<file path="src/rtl/am2911_next_addr_ctrl.sv">
// -----------------------------------------------------------------------------
// am2911_next_addr_ctrl
//
// Purpose:
//    Next-address controller for a cascade of Am2911 microprogram sequencer
//    slices. It decodes the 4-bit next-address opcode and a polarity-adjusted
//    test condition into the shared slice control lines (S0/S1, ZERO, Cn,
//    RE, FE, PUP). It also owns the loop counter, the RUN/HALT sequencing and
//    a model of the slices' stack depth, including sticky overflow and
//    underflow flags.
//
// Configuration macro:
//    AM2911_STACK_GUARD_EN - when defined, an overflowing push or an
//    underflowing pop is suppressed (FE held high). The branch part of the
//    opcode still executes and the flags are still set. When undefined, the
//    stack operation reaches the slices unchanged and only the flags record
//    the event.
//
// Ports:
//    clock       in   system clock, rising edge
//    reset_n     in   synchronous active-low reset
//    op          in   [3:0] next-address opcode
//    cond        in   raw test condition
//    cond_pol    in   1: test passes on cond=1, 0: test passes on cond=0
//    cnt_in      in   [CNT_W-1:0] loop count loaded by LDCT
//    hold        in   freeze the sequencer this cycle (ignored in HALT)
//    start       in   leave HALT state
//    clr_flags   in   clear stack_ovf / stack_unf
//    seq_s0/s1   out  slice source select
//    seq_zero_n  out  slice ZERO (0 forces Y=0)
//    seq_cin     out  slice Cn (1 = increment)
//    seq_re_n    out  slice RE (0 loads AR from D)
//    seq_fe_n    out  slice FE (0 enables stack op)
//    seq_pup     out  slice PUP (1 push, 0 pop)
//    halted      out  HALT state indicator
//    cnt_zero    out  loop counter is zero
//    depth       out  [2:0] tracked stack depth, 0..STACK_DEPTH
//    stack_ovf   out  sticky: push attempted at full depth
//    stack_unf   out  sticky: pop attempted at depth 0
// -----------------------------------------------------------------------------
module am2911_next_addr_ctrl #(
   parameter int CNT_W       = 8,
   parameter int STACK_DEPTH = 4
) (
   input  logic             clock,
   input  logic             reset_n,
   input  logic [3:0]       op,
   input  logic             cond,
   input  logic             cond_pol,
   input  logic [CNT_W-1:0] cnt_in,
   input  logic             hold,
   input  logic             start,
   input  logic             clr_flags,
   output logic             seq_s0,
   output logic             seq_s1,
   output logic             seq_zero_n,
   output logic             seq_cin,
   output logic             seq_re_n,
   output logic             seq_fe_n,
   output logic             seq_pup,
   output logic             halted,
   output logic             cnt_zero,
   output logic [2:0]       depth,
   output logic             stack_ovf,
   output logic             stack_unf
);

   typedef enum logic {
      ST_RUN  = 1'b0,
      ST_HALT = 1'b1
   } fsm_t;

   localparam logic [3:0] OP_CONT = 4'h0;
   localparam logic [3:0] OP_JMP  = 4'h1;
   localparam logic [3:0] OP_CJMP = 4'h2;
   localparam logic [3:0] OP_JSR  = 4'h3;
   localparam logic [3:0] OP_CJSR = 4'h4;
   localparam logic [3:0] OP_RTS  = 4'h5;
   localparam logic [3:0] OP_CRTS = 4'h6;
   localparam logic [3:0] OP_LDAR = 4'h7;
   localparam logic [3:0] OP_JAR  = 4'h8;
   localparam logic [3:0] OP_LDCT = 4'h9;
   localparam logic [3:0] OP_RPCT = 4'hA;
   localparam logic [3:0] OP_LOOP = 4'hB;
   localparam logic [3:0] OP_PUSH = 4'hC;
   localparam logic [3:0] OP_HALT = 4'hD;
   localparam logic [3:0] OP_ZERO = 4'hE;

   localparam logic [2:0]       DEPTH_MAX = 3'(STACK_DEPTH);
   localparam logic [CNT_W-1:0] CNT_ZERO  = {CNT_W{1'b0}};
   localparam logic [CNT_W-1:0] CNT_ONE   = CNT_W'(1);

   // Registered state
   fsm_t             fsm_q, fsm_d;
   logic [CNT_W-1:0] counter_q, counter_d;
   logic [2:0]       depth_q, depth_d;
   logic             ovf_q, ovf_d;
   logic             unf_q, unf_d;

   // Combinational control lines
   logic [1:0] sel_s;
   logic       zero_n_s;
   logic       cin_s;
   logic       re_n_s;
   logic       fe_n_s;
   logic       pup_s;
   logic       test_s;
   logic       push_s;
   logic       pop_s;
   logic       ovf_evt_s;
   logic       unf_evt_s;

   assign test_s = ~(cond ^ cond_pol);

   // Opcode decode, stall/reset override and next-state computation
   always_comb begin
      sel_s     = 2'b00;
      zero_n_s  = 1'b1;
      cin_s     = 1'b1;
      re_n_s    = 1'b1;
      fe_n_s    = 1'b1;
      pup_s     = 1'b0;
      push_s    = 1'b0;
      pop_s     = 1'b0;
      ovf_evt_s = 1'b0;
      unf_evt_s = 1'b0;
      fsm_d     = fsm_q;
      counter_d = counter_q;
      depth_d   = depth_q;
      ovf_d     = ovf_q;
      unf_d     = unf_q;

      if (!reset_n) begin
         // Force Y=0 with no increment so the slice PC clears on this edge.
         zero_n_s = 1'b0;
         cin_s    = 1'b0;
      end else if ((fsm_q == ST_HALT) || hold) begin
         // Re-select PC without increment: the slice PC holds.
         cin_s = 1'b0;
         if ((fsm_q == ST_HALT) && start) begin
            fsm_d = ST_RUN;
         end else begin
            fsm_d = fsm_q;
         end
      end else begin
         case (op)
            OP_CONT: begin
               sel_s = 2'b00;
            end
            OP_JMP: begin
               sel_s = 2'b11;
            end
            OP_CJMP: begin
               if (test_s) begin
                  sel_s = 2'b11;
               end else begin
                  sel_s = 2'b00;
               end
            end
            OP_JSR: begin
               sel_s  = 2'b11;
               push_s = 1'b1;
            end
            OP_CJSR: begin
               if (test_s) begin
                  sel_s  = 2'b11;
                  push_s = 1'b1;
               end else begin
                  sel_s = 2'b00;
               end
            end
            OP_RTS: begin
               sel_s = 2'b10;
               pop_s = 1'b1;
            end
            OP_CRTS: begin
               if (test_s) begin
                  sel_s = 2'b10;
                  pop_s = 1'b1;
               end else begin
                  sel_s = 2'b00;
               end
            end
            OP_LDAR: begin
               re_n_s = 1'b0;
            end
            OP_JAR: begin
               sel_s = 2'b01;
            end
            OP_LDCT: begin
               counter_d = cnt_in;
            end
            OP_RPCT: begin
               if (counter_q != CNT_ZERO) begin
                  sel_s     = 2'b01;
                  counter_d = counter_q - CNT_ONE;
               end else begin
                  sel_s = 2'b00;
               end
            end
            OP_LOOP: begin
               // Condition false: branch back to stack top, keep the entry.
               // Condition true: fall through and discard the loop entry.
               if (test_s) begin
                  sel_s = 2'b00;
                  pop_s = 1'b1;
               end else begin
                  sel_s = 2'b10;
               end
            end
            OP_PUSH: begin
               push_s = 1'b1;
            end
            OP_HALT: begin
               fsm_d = ST_HALT;
            end
            OP_ZERO: begin
               zero_n_s = 1'b0;
            end
            default: begin
               sel_s = 2'b00;
            end
         endcase

         ovf_evt_s = push_s && (depth_q == DEPTH_MAX);
         unf_evt_s = pop_s && (depth_q == 3'd0);

         if (push_s) begin
            fe_n_s = 1'b0;
            pup_s  = 1'b1;
         end else if (pop_s) begin
            fe_n_s = 1'b0;
            pup_s  = 1'b0;
         end else begin
            fe_n_s = 1'b1;
         end

`ifdef AM2911_STACK_GUARD_EN
         if (ovf_evt_s || unf_evt_s) begin
            fe_n_s = 1'b1;
         end else begin
            fe_n_s = fe_n_s;
         end
`endif

         // Depth saturates at both ends whether or not the op is suppressed.
         if (push_s && !ovf_evt_s) begin
            depth_d = depth_q + 3'd1;
         end else if (pop_s && !unf_evt_s) begin
            depth_d = depth_q - 3'd1;
         end else begin
            depth_d = depth_q;
         end

         // A new violation beats a simultaneous clear.
         ovf_d = (ovf_q & ~clr_flags) | ovf_evt_s;
         unf_d = (unf_q & ~clr_flags) | unf_evt_s;
      end
   end

   // State registers with synchronous active-low reset
   always_ff @(posedge clock) begin
      if (!reset_n) begin
         fsm_q     <= ST_RUN;
         counter_q <= CNT_ZERO;
         depth_q   <= 3'd0;
         ovf_q     <= 1'b0;
         unf_q     <= 1'b0;
      end else begin
         fsm_q     <= fsm_d;
         counter_q <= counter_d;
         depth_q   <= depth_d;
         ovf_q     <= ovf_d;
         unf_q     <= unf_d;
      end
   end

   assign seq_s0     = sel_s[0];
   assign seq_s1     = sel_s[1];
   assign seq_zero_n = zero_n_s;
   assign seq_cin    = cin_s;
   assign seq_re_n   = re_n_s;
   assign seq_fe_n   = fe_n_s;
   assign seq_pup    = pup_s;
   assign halted     = reset_n & (fsm_q == ST_HALT);
   assign cnt_zero   = ~reset_n | (counter_q == CNT_ZERO);
   assign depth      = depth_q;
   assign stack_ovf  = ovf_q;
   assign stack_unf  = unf_q;

endmodule

</file>
<file path="config.mk">
export PLATFORM = ihp-sg13g2
export DESIGN_NAME = am2911_next_addr_ctrl
export DESIGN_NICKNAME = d
export VERILOG_FILES = /design/src/rtl/am2911_next_addr_ctrl.sv
export SDC_FILE = /design/constraint.sdc
export NUM_CORES = 1
export LEC_CHECK = 0
export BUFFER_PORTS_ARGS = -buffer_cell sg13g2_buf_2
export CORE_AREA = 18 18 81 84
export DETAILED_ROUTE_END_ITERATION = 10
export DIE_AREA = 0 0 99 102
export PLACE_DENSITY = 0.76
export SLEW_MARGIN = 20
export SYNTH_ARGS = -nofsm -noshare
export SYNTH_HDL_FRONTEND = slang
export SYNTH_SLANG_ARGS = --single-unit
export TNS_END_PERCENT = 1
</file>
<file path="constraint.sdc">
create_clock -name clock -period 1.63 [get_ports clock]
set_input_delay 0.163 -clock clock [delete_from_list [all_inputs] [get_ports clock]]
set_output_delay 0.163 -clock clock [all_outputs]
set_load 0.005 [all_outputs]
</file>
Yosys cells after proc, flatten, opt, wreduce, memory -nomap -nowiden
Index checks and enable logic that the tools add are counted.
Operators by class
  mux-type cells: 36
  equality and inequality tests: 17
  bitwise gates (word level): 10
  reduce and logical (&&, ||, !) cells: 21
  $add $sub $neg: 3
Operators by type and width (count)
  4-bit equality test, second input constant: 7
  1-bit two-way mux: 24
  4-bit by 3-bit equality test with 1-bit output, second input constant: 4
  8-bit case mux with 2 select lines: 1
  2-bit case mux with 7 select lines: 1
  2-bit two-way mux: 5
  4-bit by 2-bit equality test with 1-bit output, second input constant: 2
  8-bit zero test: 1
  8-bit two-way mux: 1
  8-bit nonzero test: 1
  2-bit OR reduction: 4
  8-bit by 1-bit subtractor with 8-bit output, second input constant: 1
  3-bit two-way mux: 2
  2-bit nonzero test: 3
  1-bit logical AND: 5
  4-bit by 1-bit equality test with 1-bit output, second input constant: 1
  1-bit case mux with 2 select lines: 2
  2-bit AND reduction: 2
  3-bit by 1-bit adder with 3-bit output, second input constant: 1
  1-bit AND: 3
  3-bit equality test, second input constant: 1
  3-bit zero test: 1
  1-bit NOT: 3
  1-bit OR: 3
  7 further kinds: 8
Storage, ports and cells
  bits of input ports: 19
  flip-flop bits (word level): 14
  output and inout bits: 14

Depth between registers and ports, before layout
Gate-level depths: netlist (run 1).
  depth in word-level cells: 10
  depth in mapped cells: 7

Worst setup path after synthesis (run 1)
OpenSTA, ideal clock, no wires.
  path type: reg2reg
  from: register counter_q[0]
  to: register counter_q[7]
  library setup time: 121 ps
  data arrival time: 1012 ps
  required time: 1509 ps
  stages on the path, launching flop included: 8
  path slack: 498 ps
  cell sequence: dfrbpq_1 > nor4_2 > nand3_1 > a21o_1 > and3_1 > buf_4 > a21o_1 > a21oi_2
Between the ends
  longest elaborated chain between the ends: 3
RTL lines
  from (decl): line 95  | logic [CNT_W-1:0] counter_q, counter_d;
  from (signal assigned): line 271  | counter_q <= counter_d;
  8-bit by 1-bit subtractor with 8-bit output or 8-bit nonzero test (tied branches): line 196, 194
  8-bit two-way mux or 2-bit inequality test (tied branches)
  8-bit case mux with 2 select lines or 3-bit AND reduction (tied branches)
Several ways; a longest one is shown, not always the timed one. The select of a mux whose other input is x is not followed.
A chain may end at the register's enable or synchronous reset.

Worst setup path in the final report (run 1)
  from: register counter_q[1]
  to: output port seq_s0
Between the ends
  longest elaborated chain between the ends: 5
RTL lines
  8-bit nonzero test: line 194  | if (counter_q != CNT_ZERO) begin
  1-bit two-way mux: line 194
  2-bit case mux with 7 select lines: line 146  | case (op)
  2-bit two-way mux: line 137  | end else if ((fsm_q == ST_HALT) || hold) begin
  2-bit two-way mux: line 133  | if (!reset_n) begin
  to (decl): line 54  | output logic seq_s0,
No other way between the ends.

==> results of run 1 <==
critical path, delay by kind of cell, from the launching register on:
family,cells,cell delay (ns)
simple gates,3,0.50
compound gates,1,0.24
flops,1,0.23
buf+inv,1,0.08
state kept, by name, summed over array words and instances (netlist names):
name and count:
fsm_q 1, counter_q 8, stack_unf 1, depth 3, stack_ovf 1
cell usage in the layout (no fill, tap or decap):
cell,instances
a21o_1,5
a21oi_1,11
a21oi_2,1
a221oi_1,4
a22oi_1,5
and2_1,10
and3_1,2
and4_1,1
buf_1,6
buf_2,35
dfrbpq_1,14
inv_1,7
mux2_1,4
mux2_2,1
nand2_1,14
nand2b_1,4
nand3_1,7
nor2_1,18
nor2_2,1
nor2b_1,5
nor3_1,5
nor4_1,1
nor4_2,1
o21ai_1,14
or2_1,2
tiehi,14
xnor2_1,2
logic make-up after synthesis:
logic type	count (synthesis)	synth area share
xor+xnor	2	0.0149
simple gates	71	0.315
other cells	1	0.00372
flops	14	0.352
buf+inv	13	0.0530
mux	5	0.0474
compound gates	40	0.214
power by group:
part	switching [mW]	internal [mW]
Clock	0.0671	0.0372
Combinational	0.0576	0.0457
Sequential	0.00291	0.467
routing by layer:
| metal | GRT usage | vias to the layer above | wire (um) |
|---|---|---|---|
| Metal5 | 0 | - | 0 |
| Metal4 | 0 | 0 | 116 |
| Metal3 | 0.0732 | 22 | 1520 |
| Metal2 | 0.164 | 478 | 2440 |
| Metal1 | - | 602 | - |
area by class of cell:
cell class,count,share of cell area
multi-input cells,118,0.493
clock buffers,3,0.0116
inverters,7,0.0163
flip-flops and latches,14,0.293
tie cells,14,0.0434
repair buffers,38,0.143
path summary, 6_finish.rpt:
check                     from           end  slack [ns]  cells past startpoint
setup / recovery  counter_q[1]        seq_s0        0.24                      5
setup reg to reg  counter_q[1]  counter_q[0]        0.25                      6
hold / removal           start         fsm_q        0.19                      3
hold reg to reg      stack_unf     stack_unf        0.33                      2
stage by stage:
stage               instance area (um^2)  utilization  total power [mW]  setup WS, ns  cells
finish                              2340        0.584             0.677         0.243    194
global route                        2340        0.584             0.704         0.103    194
CTS                                 2340        0.584             0.680         0.238    194
detailed placement                  2310        0.577             0.582         0.269    191
global placement                    2310        0.577             0.579         0.363    191
floorplan                           2040            -             0.544         0.498    159
Yosys cell counts:
library cell,n,share of area
a21o_1,5,0.033
a21oi_1,11,0.051
a21oi_2,1,0.0074
a221oi_1,4,0.030
a22oi_1,5,0.028
and2_1,10,0.047
and3_1,2,0.013
and4_1,1,0.0074
buf_1,3,0.011
buf_4,3,0.022
dfrbpq_1,14,0.35
inv_1,7,0.020
mux2_1,4,0.037
mux2_2,1,0.010
nand2_1,14,0.052
nand2b_1,4,0.019
nand3_1,7,0.033
nor2_1,18,0.067
nor2_2,1,0.0056
nor2b_1,5,0.023
nor3_1,5,0.023
nor4_1,1,0.0056
nor4_2,1,0.011
o21ai_1,14,0.065
or2_1,2,0.0093
tiehi,1,0.0037
xnor2_1,2,0.015
==> flow_metrics.tcl, run 1 <==
set metrics [dict create \
    nets 215 \
    track_usage 0.0568 \
    min_period_ns 1.39 \
    min_period_over_period 0.851 \
    start_util 0.486 \
    taps 0 \
    firstDrtPassIters 4 \
    antenna_found_initial 0 \
    chipHeight_um 102 \
    n_fill_cell 240 \
    yosysWarningCount 1 \
    cp-start-kind "flip-flop" \
    cts_max_path_buffers 2 \
    critPathSlowestCell "nor4_2" \
    drive_above_1_share 0.201 \
    crit_fanout 5 \
    syn2layout_area_growth_pct 20.0 \
    synth_cell_types 27 \
    grt_pass1_vias 1088 \
    worst_pin_slew_ns 0.276 \
    h-tree-depth 1 \
    wl_um 4070 \
    finalHoldViolCount 0 \
    ys_ff_latch 14 \
    fp.dieW_um 99 \
    slew_headroom 0.890 \
    ys_seq_area_frac 0.352 \
    max_freq_ghz 0.721 \
    grt_max_degree 9 \
    grt_overflow 0 \
    via_per_inst 5.68 \
    p_leak_nw 113 \
    drc 0 \
    multi_input_area_um2 1150 \
    dieArea_um2 10100 \
    row_count 17 \
    endpoint_kind "primary output" \
    max_cap_violations 0 \
    crit_type "reg2out" \
    fin_skew_ns 0.00368 \
    cts_hold_buf 0 \
    antenna_cells 0 \
    core-area_um2 4010 \
    final-seq-area_um2 686 \
    postCtsSetupRepairBufs 0 \
    crit_arrival_ns 1.22 \
    tns_ns 0 \
    clock-root-buffer "buf_2" \
    cts_buffers 3 \
    dp_hpwl_um 3420 \
    grt_pass1_wl_um 6460 \
    routabilityCongestion 0.471 \
    wire_per_inst_um 21.0 \
    hp-class "in2reg" \
    slowest_delay_ns 0.25 \
    cp_cell_sequence "nor4_2 -> nand3_1 -> a221oi_1 -> nor2_1 -> buf_2" \
    clkTransAtPathRegs_ns 0.08 \
    synth_area_um2 1950 \
    whs_ns 0.186 \
    drtIter0Drc 82 \
    drv_slew 0 \
    cp.required_ns 1.47 \
    grt_setup_unrepaired "no" \
    final_antenna_net_count 0 \
    drv_fanout 0 \
    status "complete, no violations" \
    vias 1102 \
    vdd_drop_max_mv 11.2 \
    synth_cells 146 \
    cts_resized 0 \
    p_per_area_nw_per_um2 289 \
    setup_violations 0 \
    place.port_buffers 32 \
    clock_latency_ns 0.17 \
    ios 33 \
    cts.sinks 14 \
    syn_area_per_cell_um2 13.4 \
    cts_tree "done" \
]
(Power assumes the default switching activity.)
==> run 2: changes to the inputs <==
Clock period 1.63 ns to 1.6 ns, I/O delays scaled along.
==> run 2 against run 1 <==
  * Die area stayed put
  * Combinational power about the same
  * Sequential power is 2% higher
  * Highest routed layer unchanged
==> flow_metrics.tcl, run 2 (synthesized netlist as in run 1, its figures left out) <==
set metrics [dict create \
    crit_fanout 6 \
    p_leak_nw 109 \
    multi_input_area_um2 1150 \
    final_antenna_net_count 0 \
    drtIter0Drc 52 \
    clock_latency_ns 0.18 \
    cts_max_path_buffers 2 \
    grt_pass1_wl_um 6670 \
    r2r_cells 6 \
    timing.rr.start "counter_q[1]" \
    holdPathStages 3 \
    nets 215 \
    drv_fanout 0 \
    max_cap_violations 0 \
    hp-class "in2reg" \
    worst_pin_slew_ns 0.273 \
    cts_buffers 3 \
    crit_arrival_ns 1.46 \
    taps 0 \
    vdd_drop_max_mv 2.48 \
    top_register "counter_q" \
    drive_above_1_share 0.201 \
    r2r-end "counter_q[0]" \
    ios 33 \
    antenna_found_initial 0 \
    drv_slew 0 \
    drc 0 \
    wl_um 4160 \
    design_area_um2 2340 \
    r2r_setup_slack_ns 0.18 \
    endpoint_kind "flip-flop" \
    via_per_inst 5.84 \
    cts_hold_buf 0 \
    grt_max_degree 9 \
    min_period_over_period 0.891 \
    row_count 17 \
    min_period_ns 1.42 \
    vias 1133 \
    whs_endpoint "fsm_q" \
    dp_hpwl_um 3450 \
    fin_skew_ns 0.00912 \
    chipHeight_um 102 \
    p_per_area_nw_per_um2 297 \
    cts.sinks 14 \
    finalHoldViolCount 0 \
    hold_start "start" \
    grt_setup_unrepaired "no" \
    routabilityCongestion 0.471 \
    syn2layout_area_growth_pct 20.0 \
    max_freq_ghz 0.702 \
    postCtsSetupRepairBufs 0 \
    antenna_cells 0 \
    cts_tree "done" \
    clkTransAtPathRegs_ns 0.09 \
    fp.dieW_um 99 \
    clock-root-buffer "buf_2" \
    cp-start-kind "flip-flop" \
    firstDrtPassIters 4 \
    setup_violations 0 \
    h-tree-depth 1 \
    cts_resized 0 \
    placed_area_um2 2310 \
    grt_pass1_vias 1132 \
    status "complete, no violations" \
    slew_headroom 0.891 \
    total_power_uw 696 \
    track_usage 0.0585 \
    final-seq-area_um2 686 \
    cp.required_ns 1.64 \
    tns_ns 0 \
    largest_register_ffs 8 \
    n_fill_cell 249 \
    mostFrequentLayoutCell "buf_2" \
    crit_type "reg2reg" \
    core-area_um2 4010 \
    most-common-layout-cells "buf_2, nor2_1" \
    dieArea_um2 10100 \
    wire_per_inst_um 21.5 \
    grt_overflow 0 \
    place.port_buffers 32 \
    start_util 0.486 \
]
==> run 2: area by class of cell <==
type / instances / area share
clock buffers: 3 / 0.0116
flip-flops and latches: 14 / 0.293
inverters: 7 / 0.0163
repair buffers: 38 / 0.143
multi-input cells: 118 / 0.493
tie cells: 14 / 0.0434
==> run 2: report_power, final <==
group	total, mW	internal [mW]	switching, mW
logic	0.106	0.0466	0.0597
clock network	0.112	0.0380	0.0739
registers	0.478	0.475	0.00289
total	0.696	0.559	0.137
==> run 2: routing by layer <==
layer / vias up / wire, um / track usage
Metal5: - / 0 / 0
Metal4: 0 / 99 / 0
Metal3: 22 / 1620 / 0.0773
Metal2: 511 / 2450 / 0.166
Metal1: 600 / - / -
==> run 2: worst max-delay path: stages (launching register included) <==
cell and delay [ns]:
dfrbpq_1 0.23, nor4_2 0.26, nand3_1 0.20, a21o_1 0.17, and3_1 0.14, buf_1 0.13, a221oi_1 0.15
==> run 2: how the worst max path moves through the flow <==
| stage | from | end | slack [ns] | depth (start not counted) |
|---|---|---|---|---|
| finish | counter_q[1] | counter_q[0] | 0.18 | 6 |
| global route | counter_q[1] | counter_q[0] | 0.04 | 6 |
| CTS | counter_q[1] | counter_q[0] | 0.19 | 6 |
| detailed placement | counter_q[0] | counter_q[0] | 0.22 | 6 |
| global placement | counter_q[0] | counter_q[0] | 0.34 | 7 |
| floorplan | counter_q[0] | counter_q[7] | 0.47 | 7 |
==> run 2: through the flow <==
stage / cells / hold slack (ns) / worst slack (ns) / utilization
after floorplan: 159 / 0.277 / 0.468 / -
after global placement: 191 / 0.304 / 0.336 / 0.577
after detailed placement: 191 / 0.309 / 0.225 / 0.577
after CTS: 194 / 0.172 / 0.188 / 0.584
after global routing: 194 / 0.182 / 0.0433 / 0.584
final: 194 / 0.173 / 0.175 / 0.584
==> run 3: changes to the inputs <==
Settings changed: BUFFER_PORTS_ARGS -buffer_cell sg13g2_buf_2 to unset, DONT_BUFFER_PORTS set to 1, PLACE_DENSITY 0.76 to 0.66.
==> run 3 against run 2 <==
  * Die area unchanged
  * First-iteration DRC count rose by 7.7%
  * Sequential power about the same
  * Largest cell class unchanged
  * Highest routed layer unchanged
==> flow_metrics.tcl, run 3 (synthesized netlist as in run 1, its figures left out) <==
set metrics [dict create \
    grt_overflow 0 \
    p_leak_nw 122 \
    cts_resized 0 \
    min_period_over_period 0.842 \
    firstDrtPassIters 4 \
    chipHeight_um 102 \
    finalHoldViolCount 0 \
    cts_max_path_buffers 2 \
    max_freq_ghz 0.742 \
    clock-root-buffer "buf_2" \
    total_power_uw 665 \
    drc 0 \
    antenna_cells 0 \
    ios 33 \
    tns_ns 0 \
    wire_per_inst_um 23.5 \
    wl_um 3790 \
    cp.required_ns 1.65 \
    clkTransAtPathRegs_ns 0.08 \
    track_usage 0.0541 \
    syn2layout_area_growth_pct 4.74 \
    largest_register_ffs 8 \
    setup_violations 0 \
    grt_pass1_vias 1003 \
    nets 182 \
    postCtsSetupRepairBufs 0 \
    crit_fanout 7 \
    cts_hold_buf 0 \
    via_per_inst 6.20 \
    max_cap_violations 0 \
    drv_slew 0 \
    crit_type "reg2reg" \
    crit_arrival_ns 1.40 \
    clock_latency_ns 0.18 \
    place.port_buffers 0 \
    grt_pass1_wl_um 6110 \
    top_register "counter_q" \
    routabilityCongestion 0.526 \
    vias 998 \
    status "complete, no violations" \
    cts_buffers 3 \
    worst_pin_slew_ns 0.294 \
    p_per_area_nw_per_um2 325 \
    fp.dieW_um 99 \
    row_count 17 \
    vdd_drop_max_mv 1.36 \
    h-tree-depth 1 \
    start_util 0.486 \
    grt_max_degree 9 \
    antenna_found_initial 0 \
    endpoint_kind "flip-flop" \
    final_antenna_net_count 0 \
    final-seq-area_um2 686 \
    fin_skew_ns 0.00840 \
    hp-class "in2reg" \
    cp-start-kind "flip-flop" \
    cts.sinks 14 \
    drtIter0Drc 56 \
    cts_tree "done" \
    most-common-layout-cells "nor2_1, nand2_1, o21ai_1, dfrbpq_1, tiehi" \
    dp_cells 158 \
    grt_setup_unrepaired "no" \
    multi_input_area_um2 1150 \
    slew_headroom 0.883 \
    min_period_ns 1.35 \
    taps 0 \
    holdPathStages 2 \
    n_fill_cell 267 \
    drive_above_1_share 0.0435 \
    core-area_um2 4010 \
    dieArea_um2 10100 \
    finalNonFillerCells 161 \
    r2r_cells 6 \
    mostFrequentLayoutCell "nor2_1" \
    drv_fanout 0 \
    dp_hpwl_um 3130 \
]
==> run 3: changes by cell type in the layout (fill, tap and decap cells not counted), sizes merged <==
cell | before | now
buf | 41 | 8
==> run 3: final timing paths <==
| path | from | slack [ns] | endpoint |
|---|---|---|---|
| setup / recovery | counter_q[0] | 0.25 | counter_q[0] |
| setup reg to reg | counter_q[0] | 0.25 | counter_q[0] |
| hold reg to reg | counter_q[5] | 0.32 | counter_q[5] |
| hold / removal | start | 0.12 | fsm_q |
==> run 3: metrics by stage <==
step           hold WS, ns   util  setup WS, ns  instance area, um^2
6_report             0.123  0.510         0.252                 2040
5_1_grt              0.109  0.510         0.157                 2040
4_1_cts              0.112  0.510         0.251                 2040
3_5_place_dp         0.304  0.503         0.276                 2020
3_3_place_gp         0.296  0.503         0.323                 2020
2_1_floorplan        0.277      -         0.468                 2040
==> run 3: worst max-delay path: stages (launching register included) <==
cell and delay [ns]:
dfrbpq_1 0.23, nor4_2 0.24, nand3_1 0.18, a21o_1 0.16
and3_1 0.12, buf_1 0.14, a221oi_1 0.15
==> run 3: metal layers <==
| metal | vias to the layer above | GRT usage | wire, um |
|---|---|---|---|
| Metal4 | 0 | 0 | 71 |
| Metal1 | 536 | - | - |
| Metal2 | 444 | 0.137 | 2050 |
| Metal5 | - | 0 | 0 |
| Metal3 | 18 | 0.0847 | 1670 |
==> run 3: layout make-up <==
type,count,share of cell area
clock buffer,3,0.0133
inverter,7,0.0187
multi-input combinational,118,0.565
sequential,14,0.336
tie,14,0.0497
timing repair buffer,5,0.0178
==> run 3: report_power, final <==
part,switching [mW],internal [mW]
Combinational,0.0479,0.0304
Clock,0.0702,0.0379
Sequential,0.00292,0.475
Total,0.121,0.543
